[config.mk]
export PLATFORM = ihp-sg13g2
export DESIGN_NAME = hazard_fwd_ctrl
export DESIGN_NICKNAME = d
export VERILOG_FILES = /design/src/rtl/hazard_fwd_ctrl.sv
export SDC_FILE = /design/constraint.sdc
export NUM_CORES = 1
export LEC_CHECK = 0
export BUFFER_PORTS_ARGS = -buffer_cell sg13g2_buf_2
export CAP_MARGIN = 25
export CORE_MARGIN = 30
export CORE_UTILIZATION = 35
export DETAILED_ROUTE_END_ITERATION = 7
export PLACE_DENSITY = 0.81
export SLEW_MARGIN = 20
export SYNTH_ARGS = -nofsm -noshare
export SYNTH_HDL_FRONTEND = slang
export SYNTH_SLANG_ARGS = --single-unit
[constraint.sdc]
create_clock -name clk -period 1.25 [get_ports clk]
set_clock_uncertainty 0.2 [all_clocks]
set_input_delay 0.0625 -clock clk [delete_from_list [all_inputs] [get_ports clk]]
set_output_delay 0.0625 -clock clk [all_outputs]
set_load 0.05 [all_outputs]
[src/rtl/hazard_fwd_ctrl.sv]
// hazard_fwd_ctrl: forwarding-mux selects, control-zeroing select and
// pipeline register load/flush enables for the 5-stage RV32I core.
// A small registered FSM (RUN/BUBBLE/FLUSH) sequences load-use bubbles,
// mispredict flushes and cache-miss freezes.
// Optional performance counters are built when HAZARD_PERF_CNT_EN is defined.
module hazard_fwd_ctrl #(
  parameter int REG_IDX_W    = 5,
  parameter int FLUSH_CYCLES = 1
) (
  input  logic                 clk,
  input  logic                 rst,
  input  logic [REG_IDX_W-1:0] id_rs1,
  input  logic [REG_IDX_W-1:0] id_rs2,
  input  logic                 id_uses_rs1,
  input  logic                 id_uses_rs2,
  input  logic [REG_IDX_W-1:0] ex_rs1,
  input  logic [REG_IDX_W-1:0] ex_rs2,
  input  logic [REG_IDX_W-1:0] ex_rd,
  input  logic                 ex_is_load,
  input  logic [REG_IDX_W-1:0] mem_rd,
  input  logic [REG_IDX_W-1:0] wb_rd,
  input  logic                 mem_regwrite,
  input  logic                 wb_regwrite,
  input  logic [3:0]           mem_wbsel,
  input  logic [3:0]           wb_wbsel,
  input  logic                 br_mispredict,
  input  logic                 icache_stall,
  input  logic                 dcache_stall,
  output logic [2:0]           fwd_a_sel,
  output logic [2:0]           fwd_b_sel,
  output logic                 ctrl_sel,
  output logic                 pc_load,
  output logic                 if_id_load,
  output logic                 id_ex_load,
  output logic                 ex_mem_load,
  output logic                 mem_wb_load,
  output logic                 if_id_flush,
  output logic                 id_ex_flush,
  output logic [31:0]          perf_stall_cnt,
  output logic [31:0]          perf_flush_cnt
);

  localparam logic [1:0] ST_RUN    = 2'd0;
  localparam logic [1:0] ST_BUBBLE = 2'd1;
  localparam logic [1:0] ST_FLUSH  = 2'd2;

  localparam logic [1:0] FLUSH_INIT = 2'(FLUSH_CYCLES - 1);

  // regfilemux select values that need a non-ALU forwarding path
  localparam logic [3:0] WB_BR_EN = 4'd1;
  localparam logic [3:0] WB_U_IMM = 4'd2;

  logic [1:0] state, state_nxt;
  logic [1:0] flush_cnt, flush_cnt_nxt;
  logic       lu, frz, accept_mp;

  // Select encoding for one EX operand; EX/MEM beats MEM/WB, x0 never forwards
  function automatic logic [2:0] fwd_sel(
    input logic [REG_IDX_W-1:0] src,
    input logic                 m_we,
    input logic [REG_IDX_W-1:0] m_rd,
    input logic [3:0]           m_sel,
    input logic                 w_we,
    input logic [REG_IDX_W-1:0] w_rd,
    input logic [3:0]           w_sel
  );
    logic [2:0] r;
    r = 3'b000;
    if (src == '0) begin
      r = 3'b000;
    end else if (m_we && m_rd == src) begin
      if (m_sel == WB_U_IMM)      r = 3'b110;
      else if (m_sel == WB_BR_EN) r = 3'b011;
      else                        r = 3'b010;
    end else if (w_we && w_rd == src) begin
      if (w_sel == WB_U_IMM)      r = 3'b101;
      else if (w_sel == WB_BR_EN) r = 3'b111;
      else                        r = 3'b001;
    end
    return r;
  endfunction

  assign lu  = ex_is_load && (ex_rd != '0) &&
               ((id_uses_rs1 && id_rs1 == ex_rd) || (id_uses_rs2 && id_rs2 == ex_rd));
  assign frz = icache_stall || dcache_stall;

  // Output decode and next-state; reset forces the idle defaults immediately
  always_comb begin
    fwd_a_sel     = fwd_sel(ex_rs1, mem_regwrite, mem_rd, mem_wbsel, wb_regwrite, wb_rd, wb_wbsel);
    fwd_b_sel     = fwd_sel(ex_rs2, mem_regwrite, mem_rd, mem_wbsel, wb_regwrite, wb_rd, wb_wbsel);
    ctrl_sel      = 1'b1;
    pc_load       = 1'b1;
    if_id_load    = 1'b1;
    id_ex_load    = 1'b1;
    ex_mem_load   = 1'b1;
    mem_wb_load   = 1'b1;
    if_id_flush   = 1'b0;
    id_ex_flush   = 1'b0;
    accept_mp     = 1'b0;
    state_nxt     = state;
    flush_cnt_nxt = flush_cnt;
    if (!rst) begin
      fwd_a_sel     = 3'b000;
      fwd_b_sel     = 3'b000;
      state_nxt     = ST_RUN;
      flush_cnt_nxt = 2'd0;
    end else begin
      case (state)
        ST_RUN, ST_BUBBLE: begin
          if (frz) begin
            pc_load     = 1'b0;
            if_id_load  = 1'b0;
            id_ex_load  = 1'b0;
            ex_mem_load = 1'b0;
            mem_wb_load = 1'b0;
          end else if (br_mispredict) begin
            if_id_flush = 1'b1;
            id_ex_flush = 1'b1;
            accept_mp   = 1'b1;
            if (FLUSH_CYCLES > 1) begin
              state_nxt     = ST_FLUSH;
              flush_cnt_nxt = FLUSH_INIT;
            end else begin
              state_nxt = ST_RUN;
            end
          end else if (lu && state == ST_RUN) begin
            pc_load    = 1'b0;
            if_id_load = 1'b0;
            ctrl_sel   = 1'b0;
            state_nxt  = ST_BUBBLE;
          end else begin
            state_nxt = ST_RUN;
          end
        end
        ST_FLUSH: begin
          if (frz) begin
            pc_load     = 1'b0;
            if_id_load  = 1'b0;
            id_ex_load  = 1'b0;
            ex_mem_load = 1'b0;
            mem_wb_load = 1'b0;
          end else begin
            if_id_flush   = 1'b1;
            id_ex_flush   = 1'b1;
            flush_cnt_nxt = flush_cnt - 2'd1;
            if (flush_cnt <= 2'd1) begin
              state_nxt     = ST_RUN;
              flush_cnt_nxt = 2'd0;
            end
          end
        end
        default: begin
          state_nxt     = ST_RUN;
          flush_cnt_nxt = 2'd0;
        end
      endcase
    end
  end

  // FSM state and flush counter registers
  always_ff @(posedge clk or negedge rst) begin
    if (!rst) begin
      state     <= ST_RUN;
      flush_cnt <= 2'd0;
    end else begin
      state     <= state_nxt;
      flush_cnt <= flush_cnt_nxt;
    end
  end

`ifdef HAZARD_PERF_CNT_EN
  // Saturating stall-cycle and accepted-mispredict counters
  always_ff @(posedge clk or negedge rst) begin
    if (!rst) begin
      perf_stall_cnt <= 32'd0;
      perf_flush_cnt <= 32'd0;
    end else begin
      if (!pc_load && perf_stall_cnt != 32'hFFFF_FFFF)
        perf_stall_cnt <= perf_stall_cnt + 32'd1;
      if (accept_mp && perf_flush_cnt != 32'hFFFF_FFFF)
        perf_flush_cnt <= perf_flush_cnt + 32'd1;
    end
  end
`else
  assign perf_stall_cnt = 32'd0;
  assign perf_flush_cnt = 32'd0;
`endif

endmodule
[ihp-sg13g2_excerpts/config.mk]
# From ihp-sg13g2/config.mk (excerpt)
# The design's config.mk overrides what is set with ?=.
export DONT_USE_CELLS += \
sg13g2_lgcp_1 \
sg13g2_sighold \
sg13g2_slgcp_1 \
sg13g2_dfrbp_2
export CORE_MARGIN ?= 17.5
export PLACE_DENSITY ?= 0.65
export MIN_ROUTING_LAYER    ?= Metal2
export MAX_ROUTING_LAYER    ?= Metal5
[ihp-sg13g2_excerpts/tech.lef]
# From ihp-sg13g2/lef/sg13g2_tech.lef (excerpt)
LAYER Metal1
  TYPE ROUTING ;
  DIRECTION HORIZONTAL ;
  PITCH 0.42 ;
  WIDTH 0.16 ;
END Metal1
LAYER Metal2
  TYPE ROUTING ;
  DIRECTION VERTICAL ;
  PITCH 0.48 ;
  WIDTH 0.20 ;
END Metal2
LAYER Metal3
  TYPE ROUTING ;
  DIRECTION HORIZONTAL ;
  PITCH 0.42 ;
  WIDTH 0.20 ;
END Metal3
LAYER Metal4
  TYPE ROUTING ;
  DIRECTION VERTICAL ;
  PITCH 0.48 ;
  WIDTH 0.20 ;
END Metal4
LAYER Metal5
  TYPE ROUTING ;
  DIRECTION HORIZONTAL ;
  PITCH 0.42 ;
  WIDTH 0.20 ;
END Metal5
# From ihp-sg13g2/lef/sg13g2_stdcell.lef (excerpt)
SITE CoreSite
  CLASS CORE ;
  SIZE 0.48 BY 3.78 ;
END CoreSite
[ihp-sg13g2_excerpts/setRC.tcl]
# From ihp-sg13g2/setRC.tcl (excerpt)
# Resistance in kohm and capacitance in pF, per um of wire. Final timing uses extracted values instead.
set_layer_rc -layer Metal2 -resistance 2.53519E-03 -capacitance 1.69121E-04
set_layer_rc -layer Metal3 -resistance 1.54329E-03 -capacitance 1.82832E-04
set_layer_rc -layer Metal4 -resistance 6.31424E-04 -capacitance 1.66454E-04
set_layer_rc -layer Metal5 -resistance 6.84051E-04 -capacitance 8.57431E-05
set_wire_rc -signal -resistance 2.07259E-03 -capacitance 1.73072E-04
set_wire_rc -clock -resistance 2.48603E-03 -capacitance 1.44812E-04
[ihp-sg13g2_excerpts/cells.lib]
/* An excerpt, not the whole library; the values are those that the flow read. It holds, for a
   selection of cell families, the type with the most instances after synthesis of the first run. It
   also covers part of the worst setup path after synthesis of the first run. Some of that path's
   arcs have their delay table, with only the index points near the path's slews and loads. Other
   cells, attributes and tables are omitted. */
/* ihp-sg13g2/lib/sg13g2_stdcell_typ_1p20V_25C.lib */
library (sg13g2_stdcell_typ_1p20V_25C) {
  delay_model : table_lookup;
  capacitive_load_unit (1,pf);
  leakage_power_unit : "1pW";
  time_unit : "1ns";
  voltage_unit : "1V";
  nom_temperature : 25;
  nom_voltage : 1.2;
  operating_conditions (sg13g2_stdcell_typ_1p20V_25C) {
    process : 1;
    temperature : 25;
    voltage : 1.2;
  }
  lu_table_template (TIMING_DELAY_7x7ds1) {
    variable_1 : input_net_transition;
    variable_2 : total_output_net_capacitance;
  }
  cell (sg13g2_and2_1) {
    area : 9.072;
    pin (X) {
      direction : "output";
      function : "(A*B)";
      max_capacitance : 0.3;
      timing () {
        related_pin : "A";
        timing_sense : positive_unate;
        timing_type : combinational;
        cell_rise (TIMING_DELAY_7x7ds1) {
          index_1 ("0.174, 0.3294, 0.6408, 1.263");
          index_2 ("0.039, 0.0648, 0.108");
          values ( \
            "0.234048, 0.305842, 0.425474", \
            "0.266575, 0.337999, 0.457728", \
            "0.31354, 0.384691, 0.503639", \
            "0.380839, 0.4522, 0.570777" \
          );
        }
      }
    }
    pin (A) {
      direction : "input";
      capacitance : 0.00254256;
      rise_capacitance : 0.00254437;
      fall_capacitance : 0.00254074;
    }
    pin (B) {
      direction : "input";
      capacitance : 0.00253612;
      rise_capacitance : 0.0025895;
      fall_capacitance : 0.00248274;
    }
  }
  cell (sg13g2_buf_1) {
    area : 7.2576;
    cell_leakage_power : 110.317;
    pin (X) {
      direction : "output";
      function : "A";
      max_capacitance : 0.3;
      timing () {
        related_pin : "A";
        timing_sense : positive_unate;
        timing_type : combinational;
        cell_rise (TIMING_DELAY_7x7ds1) {
          index_1 ("0.174, 0.3294");
          index_2 ("0.0234, 0.039, 0.0648, 0.108");
          values ( \
            "0.170779, 0.214343, 0.286279, 0.406452", \
            "0.202704, 0.246186, 0.317797, 0.437829" \
          );
        }
      }
    }
    pin (A) {
      direction : "input";
      capacitance : 0.00226339;
      rise_capacitance : 0.00229273;
      fall_capacitance : 0.00223405;
    }
  }
  cell (sg13g2_nand2_1) {
    area : 7.2576;
    cell_leakage_power : 81.2456;
    pin (Y) {
      direction : "output";
      function : "!(A*B)";
      max_capacitance : 0.3;
    }
    pin (A) {
      direction : "input";
      capacitance : 0.00288593;
      rise_capacitance : 0.00292764;
      fall_capacitance : 0.00284422;
    }
    pin (B) {
      direction : "input";
      capacitance : 0.00297812;
      rise_capacitance : 0.00309603;
      fall_capacitance : 0.0028602;
    }
  }
  cell (sg13g2_nor4_1) {
    area : 10.8864;
    cell_leakage_power : 99.7618;
    pin (Y) {
      direction : "output";
      function : "!(A+B+C+D)";
      max_capacitance : 0.3;
    }
    pin (A) {
      direction : "input";
      capacitance : 0.00298675;
      rise_capacitance : 0.0029524;
      fall_capacitance : 0.00302109;
    }
    pin (B) {
      direction : "input";
      capacitance : 0.003003;
      rise_capacitance : 0.00299387;
      fall_capacitance : 0.00301212;
    }
    pin (C) {
      direction : "input";
      capacitance : 0.00297233;
      rise_capacitance : 0.00298617;
      fall_capacitance : 0.00295848;
    }
    pin (D) {
      direction : "input";
      capacitance : 0.00283259;
      rise_capacitance : 0.00292446;
      fall_capacitance : 0.00274073;
    }
  }
  cell (sg13g2_o21ai_1) {
    area : 9.072;
    pin (Y) {
      direction : "output";
      function : "!((A1+A2)*B1)";
      max_capacitance : 0.3;
      timing () {
        related_pin : "A1";
        timing_sense : negative_unate;
        timing_type : combinational;
        cell_rise (TIMING_DELAY_7x7ds1) {
          index_1 ("0.0186, 0.0966, 0.174");
          index_2 ("0.039, 0.0648");
          values ( \
            "0.330984, 0.508018", \
            "0.363672, 0.540956", \
            "0.391799, 0.569293" \
          );
        }
      }
    }
    pin (A1) {
      direction : "input";
      capacitance : 0.00337155;
      rise_capacitance : 0.00346418;
      fall_capacitance : 0.00327892;
    }
    pin (A2) {
      direction : "input";
      capacitance : 0.0033406;
      rise_capacitance : 0.00352754;
      fall_capacitance : 0.00315366;
    }
    pin (B1) {
      direction : "input";
      capacitance : 0.00320963;
      rise_capacitance : 0.00329962;
      fall_capacitance : 0.00311964;
    }
  }
  cell (sg13g2_xor2_1) {
    area : 14.5152;
    cell_leakage_power : 184.817;
    pin (X) {
      direction : "output";
      function : "(A^B)";
      max_capacitance : 0.3;
    }
    pin (A) {
      direction : "input";
      capacitance : 0.00574527;
      rise_capacitance : 0.00581365;
      fall_capacitance : 0.00567688;
    }
    pin (B) {
      direction : "input";
      capacitance : 0.00513561;
      rise_capacitance : 0.00521677;
      fall_capacitance : 0.00505445;
    }
  }
}
# Word-level counts from Yosys, hierarchy flattened
# Cells that the tools add are included.
[word_totals] ff_bits=4 wordCells=77 in_bits=53 output_inout_bits=78
[op_classes] order_cmp=1 eq_ne=16 addsub=1 n_mux=38 reduce_logical=19
[op_table] op="$mux 3" n=11
[op_table] op="$eq 5x5->1" n=6
[op_table] op="$mux 1" n=16
[op_table] op="$mux 2" n=7
[op_table] op="$logic_not 5->1" n=2
[op_table] op="$logic_and 1x1->1" n=9
[op_table] op="$ne 3x3->1 const B" n=3
[op_table] op="$eq 4x1->1 const B" n=2
[op_table] op="$eq 4x2->1 const B" n=2
[op_table] op="$pmux 2 s2" n=2
[op_table] op="$reduce_bool 5->1" n=1
[op_table] op="$pmux 1 s2" n=2
[op_table] op="$reduce_and 3->1" n=1
[op_table] op="$reduce_or 3->1" n=1
[op_table] op="$eq 2x1->1 const B" n=1
[op_table] op="$eq 2x2->1 const B" n=1
[op_table] op="$le 2x1->1 const B" n=1
[op_table] op="$logic_not 2->1" n=1
[op_table] op="$logic_or 1x1->1" n=2
[op_table] op="$ne 2x2->1 const B" n=1
[op_table] op="$reduce_and 2->1" n=1
[op_table] op="$reduce_or 2->1" n=1
[op_table] op="$sub 2x1->2 const B" n=1

# Longest topological paths before layout
# Gate-level depths: netlist of the first run.
[logic_depth] word_depth=10 depth_mapped=6 mapped_depth_nobuf=5

# Least setup slack after synthesis of the first run
# No wires, ideal clock.
[synth_timing] kind="input to output" startpoint="input port icache_stall" endpoint="output port pc_load" path_buffers=1 arrival_ns=1.136 required_ns=0.988 path_slack_ns=-0.149 path_stages=3 path_cell_list="o21ai_1 > and2_1 > buf_1"
[synth_via] elab_chain_len=4 word_cells_on_any_way=5 cone_classes="4 x mux; 1 x reduce/logical"
[synth_rtl] element="start: declaration" line="27" source="input logic icache_stall,"
[synth_rtl] element="$logic_or 1x1->1 (*)" line="85" source="assign frz = icache_stall || dcache_stall;"
[synth_rtl] element="$mux 1, on equally long branches"
[synth_rtl] element="$pmux 1 s2 (*)"
[synth_rtl] element="$mux 1 (*)"
[synth_rtl] element="end: declaration" line="32" source="output logic pc_load,"
# Every way passes the cells marked *; elsewhere a longest branch is shown, timed or not.

# Final worst setup path of the first run
[layout_timing] startpoint="input port ex_rs1[4]" endpoint="output port fwd_a_sel[2]"
[layout_via] elab_chain_len=6 word_cells_on_any_way=9 cone_classes="2 x eq/ne; 4 x mux; 3 x reduce/logical"
[layout_rtl] element="start: declaration" line="16" source="input logic [REG_IDX_W-1:0] ex_rs1,"
[layout_rtl] element="$eq 5x5->1" line="75" source="end else if (w_we && w_rd == src) begin"
[layout_rtl] element="$logic_and 1x1->1" line="75"
[layout_rtl] element="$mux 3" line="75"
[layout_rtl] element="$mux 3" line="71" source="end else if (m_we && m_rd == src) begin"
[layout_rtl] element="$mux 3 (*)" line="69" source="if (src == '0) begin"
[layout_rtl] element="$mux 3 (*)" line="102" source="if (!rst) begin"
[layout_rtl] element="end: declaration" line="29" source="output logic [2:0] fwd_a_sel,"
# Marked as above.

# The excerpt's cells in the synthesized netlist of the first run
[synth_cells_by_type] lib_cell="buf_1" n=68 area_um2=493.5
[synth_cells_by_type] lib_cell="xor2_1" n=16 area_um2=232.2
[synth_cells_by_type] lib_cell="nor4_1" n=9 area_um2=98.0
[synth_cells_by_type] lib_cell="nand2_1" n=6 area_um2=43.5
[synth_cells_by_type] lib_cell="o21ai_1" n=4 area_um2=36.3
[synth_cells_by_type] lib_cell="and2_1" n=3 area_um2=27.2
[synth_cells_by_type] lib_cell="types not in the excerpt (17)" n=48 area_um2=587.8
[synth_cells_by_type] lib_cell="all cells" n=154 area_um2=1518.6

# Worst setup path after synthesis of the first run, arc by arc
# No wires, ideal clock.
[synth_launch] kind="input to output" port_arrival_ns=0.0625
[synth_path_arcs] lib_cell="o21ai_1" pins="A1 to Y" edges="fall to rise" input_transition_ns=0.0000 fanout=5 output_load_pF=0.0607 cell_delay_ns=0.4718
[synth_path_arcs] lib_cell="and2_1" pins="A to X" edges="rise to rise" input_transition_ns=0.6164 fanout=2 output_load_pF=0.0523 cell_delay_ns=0.3465
[synth_path_arcs] lib_cell="buf_1" pins="A to X" edges="rise to rise" input_transition_ns=0.2241 fanout=1 output_load_pF=0.0500 cell_delay_ns=0.2552
[synth_capture] arrival_ns=1.1360 required_ns=0.9875 path_slack_ns=-0.1485

==> impl_metrics.py, run 1 <==
metrics = {
    "die": {
        "die-area_um2": 15800,
        "num_io_pins": 131,
        "die_w_um": 126,
        "rows": 17,
        "tap_cells": 0,
        "dieHeight_um": 126,
        "coreArea_um2": 4190,
        "start_util_pct": 36.2,
    },
    "logic_synthesis": {
        "yosysMostFrequentCell": "buf_1",
        "yosys-top-cells-area": "buf_1 (32%), xor2_1 (15%), xnor2_1 (14%)",
        "synthSimpleGateAreaFrac_pct": 25.4,
        "yosys.area.top_type": "buf_1",
        "synthTopCellsByCount": "buf_1 (68), xor2_1 (16), xnor2_1 (15), nor4_1 (9), nand2_1 (6)",
        "synth-xor-area-share_pct": 29.6,
        "yosys_most_used_dff": "dfrbpq_1",
        "synth_top_area_share_pct": 32.5,
        "synth_cell_type_count": 23,
        "synthCells": 154,
        "synth_seq_cells": 1,
        "syn-cell-area_um2": 1520,
        "ys_warn_count": 1,
        "ys_seq_area_share_pct": 3.23,
        "synth_comb_area_leader": "buffers and inverters",
        "avgSynthCellArea_um2": 9.86,
        "muxShareOfSynthArea_pct": 1.19,
        "synth_compound_area_share_pct": 6.09,
    },
    "grt": {
        "grt_use_total_pct": 5.41,
        "grt_pass1_vias": 1027,
        "grt_pass1_wl_um": 8650,
        "antenna_found_initial": 0,
        "grt_max_degree": 7,
        "overflow": 0,
    },
    "drt": {
        "drc_errors": 0,
        "wl_um": 6780,
        "ant_nets": 0,
        "vias": 915,
        "wl_per_cell_um": 30.7,
        "first_pass_iters": 4,
        "post_drt_via_cell_ratio": 4.14,
        "drt-initial-drc-count": 42,
    },
    "setup_path": {
        "rr_endpoint": "state[0]",
        "cp_num_buf_inv": 3,
        "crit_required_ns": 0.99,
        "path_class": "input pin to output port",
        "r2r_setup_slack_ns": 0.33,
        "arrival_ns": 0.95,
        "worstReg2RegStart": "state[0]",
        "setup.worst_path.start_class": "input pin",
        "cpMaxStageDelayCell": "or4_2",
        "cp-end-kind": "output port",
        "cp_cell_sequence": "buf_2 > xor2_1 > nor4_2 > and3_2 > buf_1 > or4_2 > a21oi_2 > buf_8",
        "cp_top_family": "simple AND/OR/NAND/NOR gates",
        "critPathMaxFanout": 3,
        "crit_path_max_incr_delay_ns": 0.25,
        "reg2regPathDepth": 3,
    },
    "job": {
        "cap_violations": 0,
    },
    "power_and_ir_drop": {
        "pwr-share-comb_pct": 89.9,
        "p_sw_uw": 295,
        "swShare_pct": 67.7,
        "power_leader": "combinational cells",
        "p_int_uw": 140,
        "powerComb_uw": 391,
        "leakage_uw": 0.133,
        "power_sequential_uw": 43.8,
        "powerDensity_nw_per_um2": 200,
        "total_power_uw": 435,
        "ir_worst_vdd_uv": 1090,
        "power_frac_seq_pct": 10.1,
    },
    "placed_design": {
        "place_ws_ns": -0.0258,
        "dp_cells": 219,
        "placed_area_um2": 2110,
        "hpwlAfterDp_um": 6490,
        "place_congestion": 0.610,
        "port_buffers": 66,
    },
    "layout": {
        "stdcell_area_um2": 2180,
        "drive_gt1_share_pct": 33.9,
        "fin_nets": 276,
        "largest_register": "state",
        "multi_input_area_um2": 973,
        "largest_reg_flops": 1,
        "syn2layout_area_growth_pct": 43.6,
        "regArea_um2": 49.0,
        "diodes": 0,
        "nFillCells": 275,
        "instances_no_fill": 221,
        "largestRegisters": "state: 1 flops",
    },
    "clock_network": {
        "clock_latency_ns": 0,
        "clk_pin_slew_ns": 0,
        "hold_buffers": 0,
    },
    "timing": {
        "fmaxAchievable_ghz": 0.827,
        "period_share_pct": 96.7,
        "setup_slack_ns": 0.0407,
        "rsz0062_at_grt": "yes",
        "fin_tns_setup_ns": 0,
        "worstMarginPinSlew_ns": 0.234,
        "hold_viol": 0,
        "setup_violations": 0,
        "max_slew_margin_pct": 90.7,
        "drv_fanout": 0,
        "drv_slew": 0,
        "period_minus_slack_ns": 1.21,
    },
    "status": {
        "status": "complete, no violations",
    },
    "min_path": {
        "worstHoldPathType": "input pin to async pin",
    },
}
[routing by layer]
metal   vias up  track usage (%)  routed length, um
Metal2      394             12.1               3380
Metal3       14             9.75               3330
Metal4        0                0                 69
Metal1      507                -                  -
Metal5        -                0                  0
[timing repair]
| item | CTS | global route |
|---|---|---|
| setup buffers | 1 | 1 |
| pin swaps | 1 | 3 |
| endpoints found under the setup margin | 2 | 4 |
| gates resized for setup | 2 | 7 |
[cell usage in the layout (no fill, tap or decap)]
cell type	count
nand3b_1	1
or4_2	1
o21ai_1	4
a22oi_1	1
or4_1	3
nor4_1	8
nor2b_2	1
or3_1	1
nor2b_1	1
nor2_2	1
nor4_2	1
nand2b_1	2
and3_2	2
and2_2	1
buf_8	2
xor2_1	16
tielo	64
buf_1	5
xnor2_1	15
a21oi_2	1
nand2_1	6
and3_1	1
nor2_1	4
inv_1	4
mux2_1	1
and2_1	2
a21oi_1	4
buf_2	65
dfrbpq_1	1
nand4_1	2
[worst register-to-register path, delay by kind of cell, from the launching register on]
| family | cells | stage delay [ns] |
|---|---|---|
| and+or+nand+nor | 2 | 0.37 |
| DFF | 1 | 0.17 |
| AOI/OAI and AO/OA | 1 | 0.06 |
[power groups by stage]
stage	Sequential [uW]	Combinational (uW)	Clock [uW]
after floorplan	43.8	319	0
after global placement	43.8	368	0
after detailed placement	43.8	371	0
after CTS	43.8	372	0
after global routing	43.8	414	0
[cell type report]
type	count	area share (%)
inverter	4	0.998
multi-input combinational	80	44.6
sequential	1	2.25
tie	64	21.3
timing repair buffer	72	30.9
[metrics by stage]
stage                     utilization [%]  hold slack [ns]
after floorplan                         -          -0.0405
after global placement               50.4           0.0712
after detailed placement             50.4           0.0770
after CTS                            50.8           0.0770
after global routing                 52.0           0.0877
final                                52.0           0.0767
[how the worst max path moves through the flow]
stage            startpoint  slack [ns]           end  cells after the start
2_1_floorplan  dcache_stall       -0.01       pc_load                      3
5_1_grt           mem_rd[3]       -0.02  fwd_a_sel[2]                      8
3_5_place_dp      mem_rd[2]       -0.03  fwd_a_sel[0]                      7
4_1_cts           mem_rd[2]       0.003  fwd_a_sel[0]                      7
6_report          ex_rs1[4]        0.04  fwd_a_sel[2]                      8
3_3_place_gp      mem_rd[1]      -0.005  fwd_a_sel[0]                      7
[cells by family after synthesis]
family          Yosys count
xor+xnor                 31
flops                     1
buf+inv                  72
compound gates           10
other cells               1
mux                       1
simple gates             38
(Power assumes the default switching activity.)
==> run 2, diff against run 1 <==
- RECOVER_POWER: unset -> 25
==> impl_metrics.py, run 2 (synthesis results as in run 1) <==
metrics = {
    "status": {
        "status": "complete, no violations",
    },
    "timing": {
        "rsz0062_at_grt": "yes",
        "setup_violations": 0,
        "period_share_pct": 96.7,
        "hold_viol": 0,
        "fmaxAchievable_ghz": 0.827,
        "drv_slew": 0,
        "max_slew_margin_pct": 90.7,
        "setup_slack_ns": 0.0407,
        "worstMarginPinSlew_ns": 0.234,
        "period_minus_slack_ns": 1.21,
        "drv_fanout": 0,
    },
    "drt": {
        "drc_errors": 0,
        "ant_nets": 0,
        "first_pass_iters": 4,
        "dr_wl_metal3_um": 3320,
        "vias": 917,
        "metal4_wirelength_um": 123,
        "drt-initial-drc-count": 48,
        "post_drt_via_cell_ratio": 4.15,
        "drt-metal2-wl_um": 3320,
        "wl_um": 6760,
        "wl_per_cell_um": 30.6,
    },
    "layout": {
        "largest_reg_flops": 1,
        "final_cell_mix": "tielo (64), buf_2 (64), xor2_1 (16), xnor2_1 (15), nor4_1 (8)",
        "largest_register": "state",
        "fin_nets": 276,
        "stdcell_area_um2": 2180,
        "diodes": 0,
        "instances_no_fill": 221,
        "nFillCells": 276,
        "largestRegisters": "state: 1 flops",
        "utilization_pct": 51.9,
        "drive_gt1_share_pct": 33.5,
        "syn2layout_area_growth_pct": 43.5,
    },
    "die": {
        "dieHeight_um": 126,
        "num_io_pins": 131,
        "tap_cells": 0,
        "coreArea_um2": 4190,
        "die_w_um": 126,
        "rows": 17,
        "die-area_um2": 15800,
        "start_util_pct": 36.2,
    },
    "setup_path": {
        "arrival_ns": 0.95,
        "reg2regPathDepth": 3,
        "cp_num_buf_inv": 3,
        "crit_path_max_incr_delay_ns": 0.25,
        "r2r_setup_slack_ns": 0.33,
        "worstReg2RegStart": "state[0]",
        "setup.worst_path.start_class": "input pin",
        "rr_endpoint": "state[0]",
        "cp_cell_sequence": "buf_2 > xor2_1 > nor4_2 > and3_2 > buf_1 > or4_2 > a21oi_2 > buf_8",
        "critPathMaxFanout": 3,
        "cpMaxStageDelayCell": "or4_2",
        "cp-end-kind": "output port",
        "path_class": "input pin to output port",
        "cp_top_family": "simple AND/OR/NAND/NOR gates",
        "crit_required_ns": 0.99,
    },
    "power_and_ir_drop": {
        "leakage_uw": 0.133,
        "p_int_uw": 140,
        "powerComb_uw": 391,
        "p_sw_uw": 295,
        "total_power_uw": 435,
        "power_frac_seq_pct": 10.1,
        "pwr-share-comb_pct": 89.9,
        "swShare_pct": 67.7,
        "power_sequential_uw": 43.8,
        "powerDensity_nw_per_um2": 200,
        "power_leader": "combinational cells",
        "ir_worst_vdd_uv": 1090,
    },
    "grt": {
        "overflow": 0,
        "grt_use_total_pct": 5.41,
        "antenna_found_initial": 0,
        "grt_pass1_wl_um": 8650,
        "grt_max_degree": 7,
        "grt_pass1_vias": 1027,
    },
    "clock_network": {
        "clk_pin_slew_ns": 0,
        "hold_buffers": 0,
        "clock_latency_ns": 0,
    },
    "placed_design": {
        "place_congestion": 0.610,
        "hpwlAfterDp_um": 6490,
        "port_buffers": 66,
        "placed_area_um2": 2110,
        "dp_cells": 219,
        "place_ws_ns": -0.0258,
    },
    "min_path": {
        "worstHoldPathType": "input pin to async pin",
    },
    "job": {
        "cap_violations": 0,
    },
}
[run 2: power groups by stage]
stage | registers (uW) | clock network [uW] | logic, uW
after global routing | 43.8 | 0 | 414
after CTS | 43.8 | 0 | 372
after detailed placement | 43.8 | 0 | 371
after global placement | 43.8 | 0 | 368
after floorplan | 43.8 | 0 | 319
[run 2: repair_timing]
action / CTS / global route
gates resized for setup: 2 / 7
pin swaps: 1 / 3
setup buffers: 1 / 1
endpoints found under the setup margin: 2 / 4
[run 2: worst max-delay path by stage]
stage                             from      endpoint  slack [ns]  cells after the start
after floorplan           dcache_stall       pc_load       -0.01                      3
final                        ex_rs1[4]  fwd_a_sel[2]        0.04                      8
after global routing         mem_rd[3]  fwd_a_sel[2]       -0.02                      8
after detailed placement     mem_rd[2]  fwd_a_sel[0]       -0.03                      7
after global placement       mem_rd[1]  fwd_a_sel[0]      -0.005                      7
after CTS                    mem_rd[2]  fwd_a_sel[0]       0.003                      7
[run 2: cell type report]
| cell class | instances | area (um^2) | share of cell area, % |
|---|---|---|---|
| Inverter | 4 | 21.8 | 0.999 |
| Tie cell | 64 | 464 | 21.3 |
| Sequential cell | 1 | 49.0 | 2.25 |
| Timing Repair Buffer | 72 | 671 | 30.8 |
| Multi-Input combinational cell | 80 | 973 | 44.6 |
[run 2: per-stage QoR]
| step | hold WS (ns) | setup TNS, ns |
|---|---|---|
| 4_1_cts | 0.0770 | 0 |
| 3_3_place_gp | 0.0712 | -0.00831 |
| 5_1_grt | 0.0877 | -0.0166 |
| 6_report | 0.0763 | 0 |
| 2_1_floorplan | -0.0405 | -0.0136 |
| 3_5_place_dp | 0.0770 | -0.0258 |
[run 2: per-layer routing]
layer / up-vias / GRT usage [%] / share of wire, %
Metal1: 507 / - / -
Metal2: 394 / 12.1 / 49
Metal3: 16 / 9.75 / 49
Metal4: 0 / 0 / 1.8
Metal5: - / 0 / 0
==> run 3, diff against run 2 <==
- BUFFER_PORTS_ARGS: -buffer_cell sg13g2_buf_2 -> unset
- CORE_AREA: unset -> 30 30 93 96
- CORE_MARGIN: 30 -> unset
- CORE_UTILIZATION: 35 -> unset
- DIE_AREA: unset -> 0 0 123 126
- DONT_BUFFER_PORTS: unset -> 1
- PLACE_DENSITY: 0.81 -> 0.5
==> impl_metrics.py, run 3 (synthesis results as in run 1) <==
metrics = {
    "setup_path": {
        "crit_required_ns": 0.99,
        "critPathMaxFanout": 4,
        "reg2regPathDepth": 3,
        "crit_path_max_incr_delay_ns": 0.20,
        "cp_top_family": "simple AND/OR/NAND/NOR gates",
        "r2r_setup_slack_ns": 0.35,
        "cpMaxStageDelayCell": "and3_2",
        "cp-end-kind": "output port",
        "cp_cell_sequence": "xor2_1 > nor4_1 > and3_2 > mux2_1 > nor2b_1 > buf_4",
        "cp_num_buf_inv": 1,
        "path_class": "input pin to output port",
        "rr_endpoint": "state[0]",
        "setup.worst_path.start_class": "input pin",
        "worstReg2RegStart": "state[0]",
        "arrival_ns": 0.89,
    },
    "power_and_ir_drop": {
        "power_frac_seq_pct": 12.4,
        "total_power_uw": 353,
        "power_sequential_uw": 43.8,
        "leakage_uw": 0.150,
        "p_sw_uw": 256,
        "powerComb_uw": 309,
        "powerDensity_nw_per_um2": 220,
        "p_int_uw": 97.2,
        "ir_worst_vdd_uv": 779,
        "swShare_pct": 72.4,
        "power_leader": "combinational cells",
        "pwr-share-comb_pct": 87.5,
    },
    "grt": {
        "grt_pass1_wl_um": 7720,
        "antenna_found_initial": 0,
        "grt_pass1_vias": 784,
        "grt_use_total_pct": 4.95,
        "grt_max_degree": 7,
        "overflow": 0,
    },
    "layout": {
        "drive_gt1_share_pct": 6.88,
        "instances_no_fill": 160,
        "stdcell_area_um2": 1610,
        "fin_nets": 215,
        "layout_commonest_cell": "tielo",
        "syn2layout_area_growth_pct": 5.85,
        "utilization_pct": 40.1,
        "largest_register": "state",
        "largestRegisters": "state: 1 flops",
        "final_cell_mix": "tielo (64), xor2_1 (16), xnor2_1 (15), nor4_1 (9)",
        "largest_reg_flops": 1,
        "diodes": 0,
    },
    "die": {
        "rows": 17,
        "die-area_um2": 15500,
        "num_io_pins": 131,
        "start_util_pct": 37.9,
        "die_w_um": 123,
        "coreArea_um2": 4010,
        "tap_cells": 0,
        "dieHeight_um": 126,
    },
    "drt": {
        "metal4_wirelength_um": 25,
        "drc_errors": 0,
        "wl_um": 6170,
        "vias": 714,
        "dr_wl_metal3_um": 2670,
        "drt-metal2-wl_um": 3470,
        "ant_nets": 0,
        "first_pass_iters": 3,
        "drt-initial-drc-count": 45,
        "post_drt_via_cell_ratio": 4.46,
        "wl_per_cell_um": 38.6,
    },
    "job": {
        "cap_violations": 0,
    },
    "min_path": {
        "hold_path_depth": 2,
        "worstHoldEndpoint": "state[0]",
        "worstHoldPathType": "input pin to register",
        "hold_start": "rst",
    },
    "timing": {
        "period_minus_slack_ns": 1.15,
        "period_share_pct": 92.0,
        "fmaxAchievable_ghz": 0.869,
        "drv_slew": 0,
        "drv_fanout": 0,
        "worstMarginPinSlew_ns": 0.631,
        "rsz0062_at_grt": "no",
        "setup_slack_ns": 0.0995,
        "hold_viol": 0,
        "max_slew_margin_pct": 74.9,
        "setup_violations": 0,
    },
    "clock_network": {
        "clock_latency_ns": 0,
        "cts_resized": 0,
        "clk_pin_slew_ns": 0,
    },
    "status": {
        "status": "complete, no violations",
    },
    "placed_design": {
        "place_congestion": 0.595,
        "place_ws_ns": 0.111,
        "port_buffers": 0,
        "hpwlAfterDp_um": 5930,
        "placed_area_um2": 1600,
        "dp_cells": 159,
    },
}
run 3: cell types whose count changed in the layout (fill, tap and decap cells not counted), sizes merged:
cell	delta
dlygate4sd3	+1
buf	-62
run 3: metal layers:
layer | global-route usage, % | vias to the layer above | part of all wire [%]
Metal1 | - | 387 | -
Metal2 | 12.7 | 320 | 56
Metal3 | 7.74 | 7 | 43
Metal4 | 0.0299 | 0 | 0.40
Metal5 | 0 | - | 0
run 3: worst reg2reg max path: cells and delay by family (launching register included):
| kind | cells | stage delay, ns |
|---|---|---|
| AO/OA/AOI/OAI | 1 | 0.06 |
| AND/OR/NAND/NOR | 2 | 0.34 |
| flip-flops | 1 | 0.16 |
run 3: what timing repair did:
item | CTS | global route
endpoints found under the hold margin | 1 | 0
setup buffers | 0 | 0
hold buffers | 1 | 0
run 3: how the worst max path moves through the flow:
stage,startpoint,end,slack (ns),cells after the start
3_5_place_dp,mem_rd[1],fwd_a_sel[0],0.11,6
6_report,mem_rd[1],fwd_a_sel[0],0.1,6
5_1_grt,mem_rd[1],fwd_a_sel[0],0.07,6
4_1_cts,mem_rd[1],fwd_a_sel[0],0.11,6
2_1_floorplan,dcache_stall,pc_load,-0.01,3
3_3_place_gp,mem_rd[1],fwd_a_sel[0],0.12,6
run 3: area by class of cell:
| type | instances | area [um^2] |
|---|---|---|
| Fill cell | 288 | 2400 |
| Tie cell | 64 | 464 |
| Timing Repair Buffer | 11 | 123 |
| Sequential cell | 1 | 49.0 |
| Multi-Input combinational cell | 80 | 949 |
| Inverter | 4 | 21.8 |
run 3: power groups by stage:
stage | Clock (uW) | Sequential [uW] | Combinational (uW)
floorplan | 0 | 43.8 | 319
global placement | 0 | 43.8 | 289
detailed placement | 0 | 43.8 | 291
CTS | 0 | 43.8 | 294
global route | 0 | 43.8 | 326
run 3: stage by stage:
stage | TNS [ns] | hold slack (ns)
final | 0 | 0.0252
after global routing | 0 | 0.0548
after CTS | 0 | 0.0471
after detailed placement | 0 | -0.0352
after global placement | 0 | -0.0350
after floorplan | -0.0136 | -0.0405
